Note: the PDK is modified. The flow below ran on IHP SG13G2 with a modified .lib file, in which the cells' delays, pin capacitances and power were randomly rescaled. The results are therefore not those of the original IHP SG13G2. The other PDK files (.lef, .gds, wire RC) are unchanged.

<file path="src/rtl/serial_subtractor_if.sv">
// Handshake and operand/result bundle for the bit-serial subtractor.
// The requester drives the master side; the subtractor sits on the slave side.
interface serial_subtractor_if #(
    parameter int unsigned WIDTH = 8
) ();
    logic             start;
    logic [WIDTH-1:0] A;
    logic [WIDTH-1:0] B;
    logic             bin;
    logic             busy;
    logic             done;
    logic [WIDTH-1:0] diff;
    logic             borrow;

    modport master (
        output start, A, B, bin,
        input  busy, done, diff, borrow
    );

    modport slave (
        input  start, A, B, bin,
        output busy, done, diff, borrow
    );
endinterface

</file>
<file path="src/rtl/serial_subtractor.sv">
// Bit-serial subtractor: diff = A - B - bin over WIDTH cycles, LSB first, with a
// start/done handshake. Each cycle is one full-subtract slice built from two half-subtracts.
module serial_subtractor #(
    parameter int unsigned WIDTH = 8
) (
    input logic                clk,
    input logic                rst,
    serial_subtractor_if.slave bus
);
    localparam int unsigned CntW = (WIDTH > 2) ? $clog2(WIDTH) : 1;
    localparam logic [CntW-1:0] LastBit = CntW'(WIDTH - 1);

    typedef enum logic [1:0] {
        StIdle,
        StRun,
        StDone
    } state_e;

    state_e           state_q;
    logic [WIDTH-1:0] a_q;
    logic [WIDTH-1:0] b_q;
    logic [WIDTH-1:0] res_q;
    logic [CntW-1:0]  cnt_q;
    logic             br_q;
    logic             busy_q;
    logic             done_q;
    logic [WIDTH-1:0] diff_q;
    logic             borrow_q;

    logic             hs1_d;
    logic             hs1_b;
    logic             hs2_d;
    logic             hs2_b;
    logic             br_next;
    logic [WIDTH-1:0] res_next;

    // First half-subtract handles a - b, the second folds in the stored borrow.
    always_comb begin
        hs1_d    = a_q[0] ^ b_q[0];
        hs1_b    = ~a_q[0] & b_q[0];
        hs2_d    = hs1_d ^ br_q;
        hs2_b    = ~hs1_d & br_q;
        br_next  = hs1_b | hs2_b;
        res_next = {hs2_d, res_q[WIDTH-1:1]};
    end

    always_ff @(posedge clk or posedge rst) begin
        if (rst) begin
            state_q  <= StIdle;
            a_q      <= '0;
            b_q      <= '0;
            res_q    <= '0;
            cnt_q    <= '0;
            br_q     <= 1'b0;
            busy_q   <= 1'b0;
            done_q   <= 1'b0;
            diff_q   <= '0;
            borrow_q <= 1'b0;
        end else begin
            case (state_q)
                StIdle: begin
                    if (bus.start) begin
                        a_q     <= bus.A;
                        b_q     <= bus.B;
                        br_q    <= bus.bin;
                        cnt_q   <= '0;
                        busy_q  <= 1'b1;
                        state_q <= StRun;
                    end
                end
                StRun: begin
                    a_q   <= a_q >> 1;
                    b_q   <= b_q >> 1;
                    res_q <= res_next;
                    br_q  <= br_next;
                    cnt_q <= cnt_q + CntW'(1);
                    if (cnt_q == LastBit) begin
                        diff_q   <= res_next;
                        borrow_q <= br_next;
                        done_q   <= 1'b1;
                        state_q  <= StDone;
                    end
                end
                StDone: begin
                    done_q  <= 1'b0;
                    busy_q  <= 1'b0;
                    state_q <= StIdle;
                end
                default: begin
                    done_q  <= 1'b0;
                    busy_q  <= 1'b0;
                    state_q <= StIdle;
                end
            endcase
        end
    end

    assign bus.busy   = busy_q;
    assign bus.done   = done_q;
    assign bus.diff   = diff_q;
    assign bus.borrow = borrow_q;
endmodule
</file>
<file path="src/flat_wrapper.sv">
// flat-port wrapper written by rule: the top's interface ports become plain ports
module serial_subtractor_flat 
#(
    parameter int unsigned WIDTH = 8
)
  (clk, rst, bus_start, bus_A, bus_B, bus_bin, bus_busy, bus_done, bus_diff, bus_borrow);
  serial_subtractor_if #(.WIDTH(WIDTH)) bus_i ();
  input logic clk;
  input logic rst;
  input wire logic [$bits(bus_i.start)-1:0] bus_start;
  input wire logic [$bits(bus_i.A)-1:0] bus_A;
  input wire logic [$bits(bus_i.B)-1:0] bus_B;
  input wire logic [$bits(bus_i.bin)-1:0] bus_bin;
  output wire logic [$bits(bus_i.busy)-1:0] bus_busy;
  output wire logic [$bits(bus_i.done)-1:0] bus_done;
  output wire logic [$bits(bus_i.diff)-1:0] bus_diff;
  output wire logic [$bits(bus_i.borrow)-1:0] bus_borrow;
  assign bus_i.start = bus_start;
  assign bus_i.A = bus_A;
  assign bus_i.B = bus_B;
  assign bus_i.bin = bus_bin;
  assign bus_busy = bus_i.busy;
  assign bus_done = bus_i.done;
  assign bus_diff = bus_i.diff;
  assign bus_borrow = bus_i.borrow;
  serial_subtractor #(.WIDTH(WIDTH)) u_core (.clk(clk), .rst(rst), .bus(bus_i));
endmodule
</file>
<file path="config.mk">
export PLATFORM = ihp-sg13g2
export DESIGN_NAME = serial_subtractor_flat
export DESIGN_NICKNAME = d
export VERILOG_FILES = /design/src/rtl/serial_subtractor_if.sv /design/src/rtl/serial_subtractor.sv /design/src/flat_wrapper.sv
export SDC_FILE = /design/constraint.sdc
export NUM_CORES = 1
export LEC_CHECK = 0
export ABC_AREA = 0
export BUFFER_PORTS_ARGS = -buffer_cell sg13g2_buf_2
export CAP_MARGIN = 20
export CORE_MARGIN = 22
export CORE_UTILIZATION = 56
export CTS_CLUSTER_DIAMETER = 80
export DETAILED_ROUTE_END_ITERATION = 8
export LIB_FILES = /design/modified/sg13g2_stdcell_typ_1p20V_25C.lib
export PLACE_DENSITY_LB_ADDON = 0.05
export SYNTH_ARGS = -nofsm -noshare
export SYNTH_HDL_FRONTEND = slang
export SYNTH_SLANG_ARGS = --single-unit
</file>
<file path="constraint.sdc">
create_clock -name clk -period 2.2 [get_ports clk]
set_input_delay 0.44 -clock clk [delete_from_list [all_inputs] [get_ports clk]]
set_output_delay 0.44 -clock clk [all_outputs]
set_load 0.01 [all_outputs]
</file>
<file path="ihp-sg13g2_excerpts/config.mk">
# From ihp-sg13g2/config.mk (excerpt)
# The design's config.mk overrides what is set with ?=.
export DONT_USE_CELLS += \
sg13g2_lgcp_1 \
sg13g2_sighold \
sg13g2_slgcp_1 \
sg13g2_dfrbp_2
export IO_PLACER_V ?= Metal2
export IO_PLACER_H ?= Metal3
export CORE_MARGIN ?= 17.5
export PLACE_DENSITY ?= 0.65
export MIN_ROUTING_LAYER    ?= Metal2
export MAX_ROUTING_LAYER    ?= Metal5
</file>
<file path="ihp-sg13g2_excerpts/tech.lef">
# From ihp-sg13g2/lef/sg13g2_tech.lef (excerpt)
LAYER Metal1
  TYPE ROUTING ;
  DIRECTION HORIZONTAL ;
  PITCH 0.42 ;
  WIDTH 0.16 ;
END Metal1
LAYER Metal2
  TYPE ROUTING ;
  DIRECTION VERTICAL ;
  PITCH 0.48 ;
  WIDTH 0.20 ;
END Metal2
LAYER Metal3
  TYPE ROUTING ;
  DIRECTION HORIZONTAL ;
  PITCH 0.42 ;
  WIDTH 0.20 ;
END Metal3
LAYER Metal4
  TYPE ROUTING ;
  DIRECTION VERTICAL ;
  PITCH 0.48 ;
  WIDTH 0.20 ;
END Metal4
LAYER Metal5
  TYPE ROUTING ;
  DIRECTION HORIZONTAL ;
  PITCH 0.42 ;
  WIDTH 0.20 ;
END Metal5
# From ihp-sg13g2/lef/sg13g2_stdcell.lef (excerpt)
SITE CoreSite
  CLASS CORE ;
  SIZE 0.48 BY 3.78 ;
END CoreSite
</file>
<file path="ihp-sg13g2_excerpts/setRC.tcl">
# From ihp-sg13g2/setRC.tcl (excerpt)
# Resistance in kohm and capacitance in pF, per um of wire. Final timing uses extracted values instead.
set_layer_rc -layer Metal2 -resistance 2.53519E-03 -capacitance 1.69121E-04
set_layer_rc -layer Metal3 -resistance 1.54329E-03 -capacitance 1.82832E-04
set_layer_rc -layer Metal4 -resistance 6.31424E-04 -capacitance 1.66454E-04
set_layer_rc -layer Metal5 -resistance 6.84051E-04 -capacitance 8.57431E-05
set_wire_rc -signal -resistance 2.07259E-03 -capacitance 1.73072E-04
set_wire_rc -clock -resistance 2.48603E-03 -capacitance 1.44812E-04
</file>
<file path="ihp-sg13g2_excerpts/modified/cells.lib">
/* modified .lib (not the original values) */
/* Excerpt of the modified library that the flow read. It holds, for a selection of cell families,
   the type with the most total area after synthesis of run 1. Some cells of the worst setup path
   after synthesis of run 1 are included. Delay tables are given for some arcs of that path, cut to
   the rows and columns near its slews and loads. Of an arc's conditions, only those that set its
   delay on the path are kept. The other tables are samples, cut to their first index points. Other
   cells, attributes and tables are omitted. */
/* /design/modified/sg13g2_stdcell_typ_1p20V_25C.lib (modified) */
library (sg13g2_stdcell_typ_1p20V_25C) {
  delay_model : table_lookup;
  capacitive_load_unit (1,pf);
  leakage_power_unit : "1pW";
  time_unit : "1ns";
  voltage_unit : "1V";
  nom_voltage : 1.2;
  power_lut_template (POWER_7x7ds1) {
    variable_1 : input_transition_time;
    variable_2 : total_output_net_capacitance;
  }
  lu_table_template (TIMING_DELAY_7x7ds1) {
    variable_1 : input_net_transition;
    variable_2 : total_output_net_capacitance;
  }
  power_lut_template (passive_POWER_7x1ds1) {
    variable_1 : input_transition_time;
  }
  cell (sg13g2_a21oi_1) {
    area : 9.072;
    cell_leakage_power : 312.522;
    pin (Y) {
      direction : "output";
      function : "!((A1*A2)+B1)";
      timing () {
        related_pin : "A1";
        timing_sense : negative_unate;
        timing_type : combinational;
        cell_rise (TIMING_DELAY_7x7ds1) {
          index_1 ("0.0186, 0.0966");
          index_2 ("0.001, 0.0234, 0.039");
          values ( \
            "0.0670816, 0.255545, 0.384292", \
            "0.103886, 0.301962, 0.431315" \
          );
        }
      }
    }
    pin (A1) {
      direction : "input";
      capacitance : 0.00277281;
    }
    pin (A2) {
      direction : "input";
      capacitance : 0.00280553;
    }
    pin (B1) {
      direction : "input";
      capacitance : 0.00264803;
    }
  }
  cell (sg13g2_and4_2) {
    area : 16.3296;
    cell_leakage_power : 646.97;
    pin (X) {
      direction : "output";
      function : "(A*B*C*D)";
      timing () {
        related_pin : "A";
        timing_sense : positive_unate;
        timing_type : combinational;
        cell_rise (TIMING_DELAY_7x7ds1) {
          index_1 ("0.0186, 0.0966");
          index_2 ("0.001, 0.0468");
          values ( \
            "0.14227, 0.241777", \
            "0.174226, 0.273951" \
          );
        }
      }
    }
    pin (A) {
      direction : "input";
      capacitance : 0.00291961;
    }
    pin (B) {
      direction : "input";
      capacitance : 0.00306587;
    }
    pin (C) {
      direction : "input";
      capacitance : 0.00306318;
    }
    pin (D) {
      direction : "input";
      capacitance : 0.00307143;
    }
  }
  cell (sg13g2_buf_16) {
    area : 45.36;
    cell_leakage_power : 2382.87;
    pin (X) {
      direction : "output";
      function : "A";
      internal_power () {
        related_pin : "A";
        rise_power (POWER_7x7ds1) {
          index_1 ("0.0186, 0.0966, 0.174");
          index_2 ("0.001, 0.3744, 0.624");
          values ( \
            "0.0564006, 0.0627645, 0.0631887", \
            "0.0555137, 0.0599308, 0.0613967", \
            "0.0564171, 0.0589628, 0.0594016" \
          );
        }
      }
    }
    pin (A) {
      direction : "input";
      capacitance : 0.0146629;
    }
  }
  cell (sg13g2_buf_8) {
    area : 23.5872;
    pin (X) {
      direction : "output";
      function : "A";
      timing () {
        related_pin : "A";
        timing_sense : positive_unate;
        timing_type : combinational;
        cell_rise (TIMING_DELAY_7x7ds1) {
          index_1 ("0.0186, 0.0966, 0.174, 0.3294");
          index_2 ("0.001, 0.1872, 0.312");
          values ( \
            "0.0687206, 0.158315, 0.212271", \
            "0.115225, 0.206265, 0.260038", \
            "0.145479, 0.238935, 0.292592", \
            "0.189228, 0.288173, 0.341396" \
          );
        }
      }
    }
    pin (A) {
      direction : "input";
      capacitance : 0.00736657;
    }
  }
  cell (sg13g2_dfrbpq_1) {
    area : 48.9888;
    cell_leakage_power : 913.824;
    pin (Q) {
      direction : "output";
      function : "IQ";
      timing () {
        related_pin : "CLK";
        timing_sense : non_unate;
        timing_type : rising_edge;
        cell_rise (TIMING_DELAY_7x7ds1) {
          index_1 ("0.0186, 0.0966, 0.174");
          index_2 ("0.001, 0.0234, 0.039");
          values ( \
            "0.14537, 0.206047, 0.246331", \
            "0.180311, 0.241523, 0.281915", \
            "0.204183, 0.265283, 0.305664" \
          );
        }
      }
    }
    pin (CLK) {
      direction : "input";
      capacitance : 0.00282507;
      internal_power () {
        rise_power (passive_POWER_7x1ds1) {
          index_1 ("0.0186, 0.0966");
          values ( \
            "0.0135876, 0.0131124" \
          );
        }
      }
    }
    pin (D) {
      direction : "input";
      capacitance : 0.00144801;
    }
    pin (RESET_B) {
      direction : "input";
      capacitance : 0.00518839;
    }
    ff (IQ,IQN) {
      clear : "RESET_B'";
      clocked_on : "CLK";
      next_state : "D";
    }
  }
  cell (sg13g2_inv_1) {
    area : 5.4432;
    cell_leakage_power : 127.896;
    pin (Y) {
      direction : "output";
      function : "!(A)";
      timing () {
        related_pin : "A";
        timing_sense : negative_unate;
        timing_type : combinational;
        cell_rise (TIMING_DELAY_7x7ds1) {
          index_1 ("0.0186, 0.0966");
          index_2 ("0.001, 0.0234");
          values ( \
            "0.0310527, 0.128194", \
            "0.0601484, 0.192342" \
          );
        }
      }
    }
    pin (A) {
      direction : "input";
      capacitance : 0.00263805;
    }
  }
  cell (sg13g2_mux2_1) {
    area : 18.144;
    cell_leakage_power : 357.192;
    pin (X) {
      direction : "output";
      function : "(!S*A0)+(S*A1)";
      timing () {
        related_pin : "A1";
        timing_sense : positive_unate;
        timing_type : combinational;
        cell_fall (TIMING_DELAY_7x7ds1) {
          index_1 ("0.0186, 0.0966, 0.174");
          index_2 ("0.001, 0.0234");
          values ( \
            "0.0795347, 0.14085", \
            "0.105514, 0.167638", \
            "0.125213, 0.189081" \
          );
        }
      }
      timing () {
        related_pin : "S";
        timing_sense : negative_unate;
        timing_type : combinational;
        when : "(A0 * !A1)";
        cell_fall (TIMING_DELAY_7x7ds1) {
          index_1 ("0.0186, 0.0966");
          index_2 ("0.001, 0.0234, 0.039");
          values ( \
            "0.113658, 0.167841, 0.197465", \
            "0.141033, 0.195158, 0.224882" \
          );
        }
      }
      internal_power () {
        related_pin : "S";
        rise_power (POWER_7x7ds1) {
          index_1 ("0.0186, 0.0966");
          index_2 ("0.001, 0.0234");
          values ( \
            "0.0108921, 0.0113488", \
            "0.0107825, 0.0112161" \
          );
        }
      }
    }
    pin (A0) {
      direction : "input";
      capacitance : 0.00244688;
    }
    pin (A1) {
      direction : "input";
      capacitance : 0.00253846;
    }
    pin (S) {
      direction : "input";
      capacitance : 0.00444427;
    }
  }
  cell (sg13g2_nand2b_2) {
    area : 14.5152;
    cell_leakage_power : 499.032;
    pin (Y) {
      direction : "output";
      function : "!(!A_N*B)";
      timing () {
        related_pin : "A_N";
        timing_sense : positive_unate;
        timing_type : combinational;
        cell_rise (TIMING_DELAY_7x7ds1) {
          index_1 ("0.0186, 0.0966");
          index_2 ("0.001, 0.0468, 0.078");
          values ( \
            "0.0848755, 0.170287, 0.224711", \
            "0.134142, 0.22034, 0.274791" \
          );
        }
      }
    }
    pin (A_N) {
      direction : "input";
      capacitance : 0.00255163;
    }
    pin (B) {
      direction : "input";
      capacitance : 0.00651417;
    }
  }
  cell (sg13g2_nor2b_2) {
    area : 12.7008;
    cell_leakage_power : 630.809;
    pin (Y) {
      direction : "output";
      function : "!(A+!B_N)";
      timing () {
        related_pin : "B_N";
        timing_sense : positive_unate;
        timing_type : combinational;
        cell_rise (TIMING_DELAY_7x7ds1) {
          index_1 ("0.0186, 0.0966, 0.174");
          index_2 ("0.001, 0.0468");
          values ( \
            "0.0769862, 0.209702", \
            "0.114252, 0.247084", \
            "0.138993, 0.272603" \
          );
        }
      }
    }
    pin (A) {
      direction : "input";
      capacitance : 0.00612538;
    }
    pin (B_N) {
      direction : "input";
      capacitance : 0.00289491;
    }
  }
  cell (sg13g2_o21ai_1) {
    area : 9.072;
    cell_leakage_power : 327.998;
    pin (Y) {
      direction : "output";
      function : "!((A1+A2)*B1)";
      timing () {
        related_pin : "A1";
        timing_sense : negative_unate;
        timing_type : combinational;
        cell_rise (TIMING_DELAY_7x7ds1) {
          index_1 ("0.0186, 0.0966");
          index_2 ("0.001, 0.0234, 0.039");
          values ( \
            "0.082215, 0.275061, 0.40711", \
            "0.117278, 0.314919, 0.447317" \
          );
        }
      }
    }
    pin (A1) {
      direction : "input";
      capacitance : 0.00387728;
    }
    pin (A2) {
      direction : "input";
      capacitance : 0.00384169;
    }
    pin (B1) {
      direction : "input";
      capacitance : 0.00369107;
    }
  }
  cell (sg13g2_or2_2) {
    area : 10.8864;
    cell_leakage_power : 359.775;
    pin (X) {
      direction : "output";
      function : "(A+B)";
      timing () {
        related_pin : "A";
        timing_sense : positive_unate;
        timing_type : combinational;
        cell_rise (TIMING_DELAY_7x7ds1) {
          index_1 ("0.0186, 0.0966, 0.174");
          index_2 ("0.001, 0.0468, 0.078");
          values ( \
            "0.0699063, 0.145096, 0.190933", \
            "0.113528, 0.189525, 0.235344", \
            "0.143327, 0.221574, 0.267317" \
          );
        }
      }
    }
    pin (A) {
      direction : "input";
      capacitance : 0.00257889;
    }
    pin (B) {
      direction : "input";
      capacitance : 0.00239781;
    }
  }
  cell (sg13g2_xnor2_1) {
    area : 14.5152;
    cell_leakage_power : 483.022;
    pin (Y) {
      direction : "output";
      function : "!(A^B)";
      timing () {
        related_pin : "A";
        timing_sense : non_unate;
        timing_type : combinational;
        cell_rise (TIMING_DELAY_7x7ds1) {
          index_1 ("0.0186, 0.0966");
          index_2 ("0.001, 0.0234, 0.039");
          values ( \
            "0.0674512, 0.231155, 0.34267", \
            "0.101603, 0.271043, 0.38301" \
          );
        }
      }
    }
    pin (A) {
      direction : "input";
      capacitance : 0.00635262;
    }
    pin (B) {
      direction : "input";
      capacitance : 0.00574979;
    }
  }
}
</file>
(results with the modified .lib)
# Word level (Yosys, flattened, before mapping)
# Index checks and enable logic that the tools add are counted.
[classes] div_mod_pow=0 n_eq_ne=4 reduce_logical=7 multipliers=0 shift=0 bitwise_logic=9 n_lt_le_gt_ge=0 muxes=15 add_sub_neg=1
[ops] operator="8-bit one-hot mux with 2 select lines" n=2
[ops] operator="8-bit two-way mux" n=2
[ops] operator="2-bit AND reduction" n=5
[ops] operator="1-bit one-hot mux with 2 select lines" n=3
[ops] operator="3-bit one-hot mux with 2 select lines" n=1
[ops] operator="2-bit two-way mux" n=2
[ops] operator="1-bit inverter" n=4
[ops] operator="2-bit one-hot mux with 2 select lines" n=1
[ops] operator="3-bit by 1-bit adder with 3-bit output (second input constant)" n=1
[ops] operator="3-bit equality test (second input constant)" n=1
[ops] operator="1-bit two-way mux" n=3
[ops] operator="3-bit two-way mux" n=1
[ops] operator="1-bit AND" n=2
[ops] operator="2-bit by 1-bit equality test with 1-bit output (second input constant)" n=1
[ops] operator="2-bit zero test" n=1
[ops] operator="2-bit by 1-bit inequality test with 1-bit output (second input constant)" n=1
[ops] operator="2-bit inequality test (second input constant)" n=1
[ops] operator="2-bit nonzero test" n=1
[ops] operator="1-bit bitwise XOR" n=2
[ops] operator="1-bit OR" n=1
[word_totals] memories=0 output_inout_bits=11 mem_bits_ro=0 ramBits=0 input_bits=20 elab_cells=46 register_bits=41 latchBits=0

# Depth between registers and ports, before layout
# Gate-level depths: netlist of run 1.
[logic_depth] ltp_word=5 depth_mapped=5 depth_no_buf=3

# Worst setup path after synthesis of run 1
# Ideal clock, no wire load.
[synth_path] path_kind="in2reg" startpoint="input bus_start" endpoint="register u_core.br_q" setup_time_ns=0.112 slack_ns=1.167 n_path_buf=1 arrival_ns=0.922 stages=4 required_time_ns=2.088 cell_sequence="nor2b_2 -> buf_8 -> mux2_1 -> mux2_1"
[synth_between] elab_chain_cells=2
[synth_rtl] element="start, declared" line_no="flat_wrapper.sv:10" source="input wire logic [$bits(bus_i.start)-1:0] bus_start;"
[synth_rtl] element="2-bit inequality test (no line)"
[synth_rtl] element="2-bit AND reduction (no line)"
[synth_rtl] element="end signal, assigned" line_no="serial_subtractor.sv:65" source="br_q <= bus.bin;"
[synth_rtl] element="end signal, assigned" line_no="serial_subtractor.sv:75" source="br_q <= br_next;"
[synth_rtl] element="end, declared" line_no="serial_subtractor.sv:24" source="logic br_q;"
# Every way passes these cells.
# A chain may end at the register's enable or synchronous reset.

# Final worst setup path of run 1
[layout_path] startpoint="register u_core.state_q[1]" endpoint="register u_core.b_q[0]"
[layout_between] elab_chain_cells=3 elab_cells_between_ends=6 classes_between="eq/ne (2); mux (1); reduce/logical (3)"
[layout_rtl] element="start, declared" line_no="serial_subtractor.sv:19" source="state_e state_q;"
[layout_rtl] element="start signal, assigned" line_no="serial_subtractor.sv:49" source="state_q <= StIdle;"
[layout_rtl] element="start signal, assigned" line_no="serial_subtractor.sv:68" source="state_q <= StRun;"
[layout_rtl] element="start signal, assigned" line_no="serial_subtractor.sv:81" source="state_q <= StDone;"
[layout_rtl] element="2-bit by 1-bit equality test with 1-bit output or 2-bit zero test (tied branches)" line_no="serial_subtractor.sv:60" source="case (state_q)"
[layout_rtl] element="2-bit nonzero test (no line) or 2-bit inequality test (tied branches)"
[layout_rtl] element="2-bit AND reduction (no line)"
[layout_rtl] element="end signal, assigned" line_no="serial_subtractor.sv:64" source="b_q <= bus.B;"
[layout_rtl] element="end signal, assigned" line_no="serial_subtractor.sv:73" source="b_q <= b_q >> 1;"
[layout_rtl] element="end, declared" line_no="serial_subtractor.sv:21" source="logic [WIDTH-1:0] b_q;"
# Several ways; a longest one is shown, not always the timed one.

# Use of the excerpt's cells after synthesis of run 1
[synth_cell_usage] lib_cell="dfrbpq_1" n=40 total_area_um2=1959.6
[synth_cell_usage] lib_cell="mux2_1" n=46 total_area_um2=834.6
[synth_cell_usage] lib_cell="buf_16" n=3 total_area_um2=136.1
[synth_cell_usage] lib_cell="buf_8" n=3 total_area_um2=70.8
[synth_cell_usage] lib_cell="o21ai_1" n=5 total_area_um2=45.4
[synth_cell_usage] lib_cell="a21oi_1" n=4 total_area_um2=36.3
[synth_cell_usage] lib_cell="inv_1" n=6 total_area_um2=32.7
[synth_cell_usage] lib_cell="nand2b_2" n=2 total_area_um2=29.0
[synth_cell_usage] lib_cell="xnor2_1" n=2 total_area_um2=29.0
[synth_cell_usage] lib_cell="nor2b_2" n=2 total_area_um2=25.4
[synth_cell_usage] lib_cell="and4_2" n=1 total_area_um2=16.3
[synth_cell_usage] lib_cell="or2_2" n=1 total_area_um2=10.9
[synth_cell_usage] lib_cell="types not in the excerpt (8)" n=16 total_area_um2=152.3
[synth_cell_usage] lib_cell="all cells" n=131 total_area_um2=3378.3

# Slew, load and delay along the worst setup path after synthesis of run 1
# Ideal clock, no wire load.
[synth_launch] path_kind="in2reg" input_arrival_ns=0.4400
[synth_path_arcs] lib_cell="nor2b_2" arc="B_N -> Y" edges="rise -> rise" in_slew_ns=0.0000 load_pF=0.0221 arc_delay_ns=0.1293
[synth_path_arcs] lib_cell="buf_8" arc="A -> X" edges="rise -> rise" in_slew_ns=0.1064 load_pF=0.0448 arc_delay_ns=0.1406
[synth_path_arcs] lib_cell="mux2_1" arc="S -> X" edges="rise -> fall" in_slew_ns=0.0481 load_pF=0.0025 arc_delay_ns=0.1276
[synth_path_arcs] lib_cell="mux2_1" arc="A1 -> X" edges="fall -> fall" in_slew_ns=0.0282 load_pF=0.0015 arc_delay_ns=0.0840
[synth_path_end] arrival_ns=0.9215 required_time_ns=2.0884 slack_ns=1.1669

(results with the modified .lib)
==> results of run 1 <==
## metrics by stage
step	utilization	hold WS, ns	std cells	total power, W
after floorplan	-	0.262	131	0.00247
after global placement	0.606	0.267	168	0.00253
after detailed placement	0.606	0.269	168	0.00256
after CTS	0.628	0.281	177	0.00282
after global routing	0.628	0.293	177	0.00292
final	0.628	0.279	177	0.00278
## cells by family (layout without fill, tap and decap cells)
kind of cell | Yosys count | in the layout | synth area share
AO/OA/AOI/OAI | 11 | 11 | 0.0306
XOR/XNOR | 2 | 2 | 0.00859
buffers and inverters | 12 | 58 | 0.0709
flip-flops | 40 | 40 | 0.580
multiplexers | 47 | 47 | 0.253
AND/OR/NAND/NOR | 19 | 19 | 0.0569
## sequential cells by signal, summed over array words and instances, names as in the netlist
signal             cells
u_core.bus.diff        8
u_core.bus.borrow      1
u_core.bus.busy        1
u_core.b_q             8
u_core.br_q            1
u_core.bus.done        1
u_core.res_q           7
u_core.a_q             8
u_core.state_q         2
u_core.cnt_q           3
## report_power, final
group | switching, W | internal [W]
registers | 0.000118 | 0.00174
logic | 0.000234 | 0.000440
clock network | 0.000141 | 0.000115
total | 0.000493 | 0.00229
## cells in the mapped netlist
cell and instances:
buf_8 3, a21oi_1 4, inv_1 6, nor2b_2 2, nor2_1 1, xnor2_1 2, nor2b_1 2, o21ai_1 5
nand2_1 3, nor3_1 1, dfrbpq_1 40, nand2b_1 3, and4_2 1, or2_2 1, mux2_1 46, a22oi_1 2
mux2_2 1, nand2b_2 2, nand3_1 3, buf_16 3
## path summary, 6_finish.rpt
kind | cells after the start | endpoint | slack (ns)
min | 1 | u_core.a_q[1] | 0.28
max reg2reg | 5 | u_core.b_q[0] | 0.99
min reg2reg | 1 | u_core.a_q[1] | 0.28
min in group asynchronous | 2 | u_core.a_q[4] | 0.56
max | 5 | u_core.b_q[0] | 0.99
max in group asynchronous | 4 | u_core.bus.diff[5] | 1.09
## layout make-up
type                    count  area [µm²]  area share
inverters                   6        32.7     0.00890
flip-flops and latches     40        1960       0.534
multi-input cells          79        1180       0.321
clock buffers               9         131      0.0356
repair buffers             43         368       0.100
## metal layers
layer / track usage / vias up / wire length [µm] / share of wire
Metal5: 0 / - / 0 / 0
Metal3: 0.0747 / 2 / 2000 / 0.42
Metal4: 0 / 0 / 10 / 0.0021
Metal1: - / 587 / - / -
Metal2: 0.132 / 455 / 2710 / 0.57
==> metrics, run 1 <==
outcome completed; master of the slowest instance on the critical path buf_1; required time reported for the critical path endpoint around 2.4 ns; critical path launch point u_core.state_q[1]; final worst-path setup slack between 0.9 and 1 ns; tap cell count 0; Net count, final 199; start point of the worst min-delay path u_core.a_q[2]; ranking of synthesized cells by area dfrbpq_1 (58%), mux2_1 (25%), buf_16 (4.0%); Antenna Violating Nets Remaining 0; RSZ-0062 raised after global routing no; worst slack after detailed placement 0.783 ns; setup repair bufs after CTS 0; WP data arrival 1.38 ns; number of primary I/O pins 31; Final setup violation count 0; total number of clock tree sinks 40; highest clock rate just over 800 MHz; antenna violations before repair 0; Buf/Inv on CP 2; routed vias/inst approximately 5.9; aggregate global-route resource usage 0.0498; DR iter-0 viols 39; final weighted congestion of routability-driven global placement slightly below 0.5; Hold-fix buffers, CTS 0; Tightest Hold Check Type reg -> reg; area post-placement roughly 3500 µm²; power density normalized to cell area 758 nW/µm²; Tightest Pin Transition 0.276 ns; final hold violations 0; warnings from Yosys 1; final-layout fill cell count roughly 280; ratio of cells with drive above 1 in the final layout 0.266; CTS H-Tree Depth 3; GRT overflow 0; Antenna Diode Count 0; WL/cell 26.7 µm; post-cts resize count 0; clock tree skew after final layout 0.00230 ns; net count after synthesis 151; first-pass GRT wire length 7810 µm; family of cells with the greatest summed delay on the critical path buffers and inverters; CTS root buf buf_4; DIE AREA around 15000 µm²; post-synthesis cell type count 20; Max IR drop VDD about 6 mV; post-synth top area cell dfrbpq_1; detailed-router iteration count before antenna repair 4; number of instances in the synthesized netlist 131; clk slew on worst S/H paths roughly 0.050 ns; TritonCTS clock tree built; final routed wirelength across all metal layers 4720 µm; commonest non-fill, non-tap cell in the layout mux2_1; average cell area after synthesis around 26 µm²; Period minus WS final 1.21 ns; DRC Markers 0; horizontal die dimension 122 µm; area overhead of the layout relative to synthesis 8.65%; Critical Path Fanout Max 8; type of element launching the critical path flop; leakage dissipation 305 nW; post-route setup TNS 0 ns; Cell Area, Synth 3380 µm²; area share of the largest cell type after synthesis 0.580; pin count of the biggest net entering global routing 9; Cell Chain, Critical Path buf_1 -> nor2b_2 -> buf_1 -> mux2_1 -> mux2_1; share of the clock period used by the worst path 0.550; area of the core between 5000 and 6000 µm²; total of max-cap violations 0; via count of the routed design 1044; number of buffers on the longest clock path 2; Worst-Skew Late Latency 0.27 ns; portion of the post-synthesis area used by sequential elements 0.580; vias in the first global route 1231; final-report max-slew violation count 0; critical path's largest stage delay 0.29 ns; pins over their fanout limit 0; Critical R2R Launch u_core.state_q[1]; die extent in y 122 µm; Slew Limit Headroom 0.890; post-detailed-placement half-perimeter wirelength 3740 µm; crit path capture type flop; startpoint-to-endpoint class of the critical path reg -> reg; Starting Density 0.578; row count 20; post-route cell area 3670 µm²; top library cells by usage in the layout, fill and taps aside mux2_1 (46), dfrbpq_1 (40), buf_2 (31); Synth Register Bits 40; Port Buffer Count 30; TritonCTS Buffers 9
No activity file was read; power rests on OpenSTA's default activity.
==> inputs of run 2 (changes only) <==
--- a/config.mk
+++ b/config.mk
@@ -9,7 +9,7 @@
 export BUFFER_PORTS_ARGS = -buffer_cell sg13g2_buf_2
 export CAP_MARGIN = 20
 export CORE_MARGIN = 22
-export CORE_UTILIZATION = 56
+export CORE_UTILIZATION = 50
 export CTS_CLUSTER_DIAMETER = 80
 export DETAILED_ROUTE_END_ITERATION = 8
 export LIB_FILES = /design/modified/sg13g2_stdcell_typ_1p20V_25C.lib
==> constraint.sdc (replaced) <==
create_clock -name clk -period 1.1 [get_ports clk]
set_input_delay 0.22 -clock clk [delete_from_list [all_inputs] [get_ports clk]]
set_output_delay 0.22 -clock clk [all_outputs]
set_load 0.01 [all_outputs]
(results with the modified .lib)
==> metrics, run 2 (same netlist as run 1, synthesis figures left out) <==
area of the core roughly 6500 µm²; total of max-cap violations 0; top library cells by usage in the layout, fill and taps aside mux2_1 (46), dfrbpq_1 (40), buf_2 (37); WL/cell 26.4 µm; routed vias/inst 5.87; type of element launching the critical path flop; Slew Limit Headroom 0.900; Antenna Violating Nets Remaining 0; TritonCTS clock tree built; final hold violations 0; row count 21; clk slew on worst S/H paths 0.05 ns; DR iter-0 viols 38; CTS root buf buf_4; GRT overflow 0; highest clock rate 988 MHz; final routed wirelength across all metal layers 4920 µm; horizontal die dimension 126 µm; WP data arrival 1.18 ns; die extent in y 126 µm; Port Buffer Count 30; number of primary I/O pins 31; crit path capture type flop; commonest non-fill, non-tap cell in the layout mux2_1; post-route setup TNS 0 ns; Max IR drop VDD 6.88 mV; startpoint-to-endpoint class of the critical path reg -> reg; Worst-Skew Late Latency about 0.28 ns; Hold-fix buffers, CTS 0; Critical Path Fanout Max 6; flip-flop and latch area 1960 µm²; Starting Density 0.519; post-detailed-placement half-perimeter wirelength 3840 µm; total number of clock tree sinks 40; DIE AREA 15900 µm²; Tightest Pin Transition 0.250 ns; family of cells with the greatest summed delay on the critical path simple AND/OR/NAND/NOR gates; antenna violations before repair 0; ratio of cells with drive above 1 in the final layout 0.290; RSZ-0062 raised after global routing no; final-layout fill cell count about 350; clock tree skew after final layout between 0.003 and 0.004 ns; pins over their fanout limit 0; final-report max-slew violation count 0; Antenna Diode Count 0; via count of the routed design 1091; Hold Slack ~0.19 ns; post-route cell area 3750 µm²; master of the slowest instance on the critical path and4_2; DRC Markers 0; Buf/Inv on CP 1; utilization of the core after routing 0.575; Tightest Hold Check Type in -> reg; CTS H-Tree Depth 3; pin count of the biggest net entering global routing 9; required time reported for the critical path endpoint 1.27 ns; share of the clock period used by the worst path 0.920; cell count after placement approximately 180; leakage dissipation 367 nW; aggregate global-route resource usage 0.0456; number of standard cells in the final layout excluding fillers 186; number of buffers on the longest clock path 2; post-cts resize count 0; detailed-router iteration count before antenna repair 4; area overhead of the layout relative to synthesis 11.0%; power density normalized to cell area 1500 nW/µm²; tap cell count 0; Final setup violation count 0; TritonCTS Buffers 9; final weighted congestion of routability-driven global placement 0.487; outcome completed; setup repair bufs after CTS 0; vias in the first global route around 1200; critical path's largest stage delay roughly 0.25 ns; Net count, final 208; area post-placement 3620 µm²; Cell Chain, Critical Path nor2b_2 -> and4_2 -> buf_1 -> mux2_1; Period minus WS final slightly above 1 ns; first-pass GRT wire length 7830 µm; multi-input logic area 1180 µm²
-- run 2: cell types whose count changed in the layout (fill, tap and decap cells not counted), sizes merged --
cell  change
buf       +9
-- run 2: final cells by class --
cell class	instances	share of cell area
sequential	40	0.523
multi-input combinational	79	0.315
timing repair buffer	52	0.119
clock buffer	9	0.0349
inverter	6	0.00920
-- run 2: routing by layer --
layer | wire, µm | part of all wire | up-vias | GRT usage
Metal5 | 0 | 0 | - | 0
Metal3 | 2190 | 0.44 | 8 | 0.0729
Metal1 | - | - | 606 | -
Metal4 | 17 | 0.0035 | 0 | 0
Metal2 | 2710 | 0.55 | 477 | 0.114
-- run 2: final timing paths --
check                                   startpoint            endpoint  slack (ns)  cells after the start
worst max-delay path               u_core.cnt_q[0]  u_core.bus.diff[3]        0.09                      4
worst min register to register  u_core.bus.diff[5]  u_core.bus.diff[5]        0.28                      1
worst max register to register     u_core.cnt_q[0]  u_core.bus.diff[3]        0.09                      4
min in group asynchronous                      rst       u_core.b_q[5]        0.25                      2
worst min-delay path                       bus_bin         u_core.br_q        0.19                      3
max in group asynchronous                      rst  u_core.bus.diff[0]        0.50                      4
-- run 2: stage by stage --
stage	worst slack [ns]	total power, W
6_report	0.0880	0.00561
5_1_grt	0.00204	0.00585
4_1_cts	0.0779	0.00567
3_5_place_dp	0.0816	0.00514
3_3_place_gp	0.104	0.00510
2_1_floorplan	0.156	0.00493
-- run 2: power by group --
part	internal, W	total [W]	switching (W)
Combinational	0.000895	0.00136	0.000464
Clock	0.000230	0.000531	0.000300
Sequential	0.00347	0.00372	0.000248
Total	0.00459	0.00561	0.00101
-- run 2: tightest hold or removal path, cell delays in order --
cell and delay [ns]:
buf_2 0.07, mux2_1 0.07, mux2_1 0.06
==> inputs of run 3 (changes only) <==
--- a/config.mk
+++ b/config.mk
@@ -9,11 +9,13 @@
 export BUFFER_PORTS_ARGS = -buffer_cell sg13g2_buf_2
 export CAP_MARGIN = 20
 export CORE_MARGIN = 22
-export CORE_UTILIZATION = 50
+export CORE_UTILIZATION = 56
 export CTS_CLUSTER_DIAMETER = 80
+export CTS_CLUSTER_SIZE = 8
 export DETAILED_ROUTE_END_ITERATION = 8
 export LIB_FILES = /design/modified/sg13g2_stdcell_typ_1p20V_25C.lib
 export PLACE_DENSITY_LB_ADDON = 0.05
+export SKIP_CTS_REPAIR_TIMING = 1
 export SYNTH_ARGS = -nofsm -noshare
 export SYNTH_HDL_FRONTEND = slang
 export SYNTH_SLANG_ARGS = --single-unit
==> constraint.sdc (replaced) <==
create_clock -name clk -period 1 [get_ports clk]
set_input_delay 0.2 -clock clk [delete_from_list [all_inputs] [get_ports clk]]
set_output_delay 0.2 -clock clk [all_outputs]
set_load 0.01 [all_outputs]
(results with the modified .lib)
==> metrics, run 3 (same netlist as run 1, synthesis figures left out) <==
outcome completed; clock tree skew after final layout about 0.0024 ns; Cell Chain, Critical Path nor2b_2 -> and4_2 -> buf_2 -> mux2_1; DR iter-0 viols between 50 and 60; DRC Markers 0; Tightest Pin Transition 0.286 ns; CTS root buf buf_4; pins over their fanout limit 0; final-report max-slew violation count 0; master of the slowest instance on the critical path and4_2; required time reported for the critical path endpoint 1.17 ns; Critical Path Fanout Max 6; clk slew on worst S/H paths 0.05 ns; row count 20; crit path capture type flop; first-pass GRT wire length between 7000 and 8000 µm; ratio of cells with drive above 1 in the final layout 0.314; commonest non-fill, non-tap cell in the layout mux2_1; Starting Density 0.578; horizontal die dimension around 120 µm; aggregate global-route resource usage 0.0511; Antenna Violating Nets Remaining 0; type of element launching the critical path flop; area of the core 5840 µm²; tap cell count 0; final-layout fill cell count 281; final weighted congestion of routability-driven global placement 0.487; final routed wirelength across all metal layers 4930 µm; die extent in y ~120 µm; Worst-Skew Late Latency 0.27 ns; Tightest Hold Check Type in -> reg; pin count of the biggest net entering global routing 9; Antenna Diode Count 0; detailed-router iteration count before antenna repair 3; Max IR drop VDD approximately 7.5 mV; startpoint-to-endpoint class of the critical path reg -> reg; critical path's largest stage delay between 0.2 and 0.25 ns; TritonCTS Buffers 9; antenna violations before repair 0; area overhead of the layout relative to synthesis 11.0%; via count of the routed design 1063; GRT overflow 0; WP data arrival ~1.1 ns; routed vias/inst 5.75; RSZ-0062 raised after global routing no; WL/cell 26.6 µm; total number of clock tree sinks 40; Net count, final 207; power density normalized to cell area 1650 nW/µm²; top library cells by usage in the layout, fill and taps aside mux2_1 (46), buf_2 (40), dfrbpq_1 (39); TritonCTS clock tree built; number of primary I/O pins 31; post-detailed-placement half-perimeter wirelength 3900 µm; post-route setup TNS 0 ns; number of buffers on the longest clock path 2; Hold Slack 0.173 ns; highest clock rate 1080 MHz; leakage dissipation approximately 300 nW; share of the clock period used by the worst path 0.929; vias in the first global route approximately 1300; DIE AREA 14800 µm²; CTS H-Tree Depth 3; Slew Limit Headroom 0.886; Period minus WS final 0.929 ns; final hold violations 0; total of max-cap violations 0; Final setup violation count 0; Port Buffer Count 30
run 3: cell count changes in the layout (fill, tap and decap cells not counted):
cell / change
dfrbpq_1: -1
buf_1: -4
buf_2: +3
dfrbpq_2: +1
run 3: power breakdown:
part,total [W],switching (W),internal (W)
clock network,0.000570,0.000318,0.000253
logic,0.00152,0.000532,0.000988
registers,0.00408,0.000262,0.00382
run 3: routing by layer:
| metal | GRT usage | vias up | wire (µm) |
|---|---|---|---|
| Metal2 | 0.138 | 462 | 2870 |
| Metal5 | 0 | - | 0 |
| Metal1 | - | 599 | - |
| Metal4 | 0 | 0 | 7 |
| Metal3 | 0.0750 | 2 | 2050 |
run 3: worst max-delay path: cells and delay by family (launching register included):
| family | cells | cell delay [ns] |
|---|---|---|
| buffers and inverters | 1 | 0.16 |
| muxes | 1 | 0.14 |
| and+or+nand+nor | 2 | 0.35 |
| DFF | 1 | 0.17 |
run 3: worst paths after layout:
kind / depth (start not counted) / start / endpoint / slack (ns)
max reg2reg: 4 / u_core.cnt_q[0] / u_core.bus.borrow / 0.07
max: 4 / u_core.cnt_q[0] / u_core.bus.borrow / 0.07
max in group asynchronous: 3 / rst / u_core.br_q / 0.44
min reg2reg: 1 / u_core.bus.diff[6] / u_core.bus.diff[6] / 0.28
min in group asynchronous: 3 / rst / u_core.a_q[3] / 0.33
min: 3 / bus_B[4] / u_core.b_q[4] / 0.17
run 3: through the flow:
stage                     power (W)  setup WS [ns]  cells   util  area (µm²)
final                       0.00617         0.0709    185  0.642        3750
after global routing        0.00645         0.0165    185  0.642        3750
after CTS                   0.00623         0.0221    185  0.641        3740
after detailed placement    0.00567        0.00917    176  0.619        3610
after global placement      0.00559         0.0458    176  0.619        3610
after floorplan             0.00542         0.0756    131      -        3380
run 3: final cells by class:
class | count | area, µm² | area share
Sequential cell | 40 | 1960 | 0.523
Multi-Input combinational cell | 79 | 1180 | 0.315
Timing Repair Buffer | 51 | 443 | 0.118
Clock buffer | 9 | 131 | 0.0349
Inverter | 6 | 34.5 | 0.00920
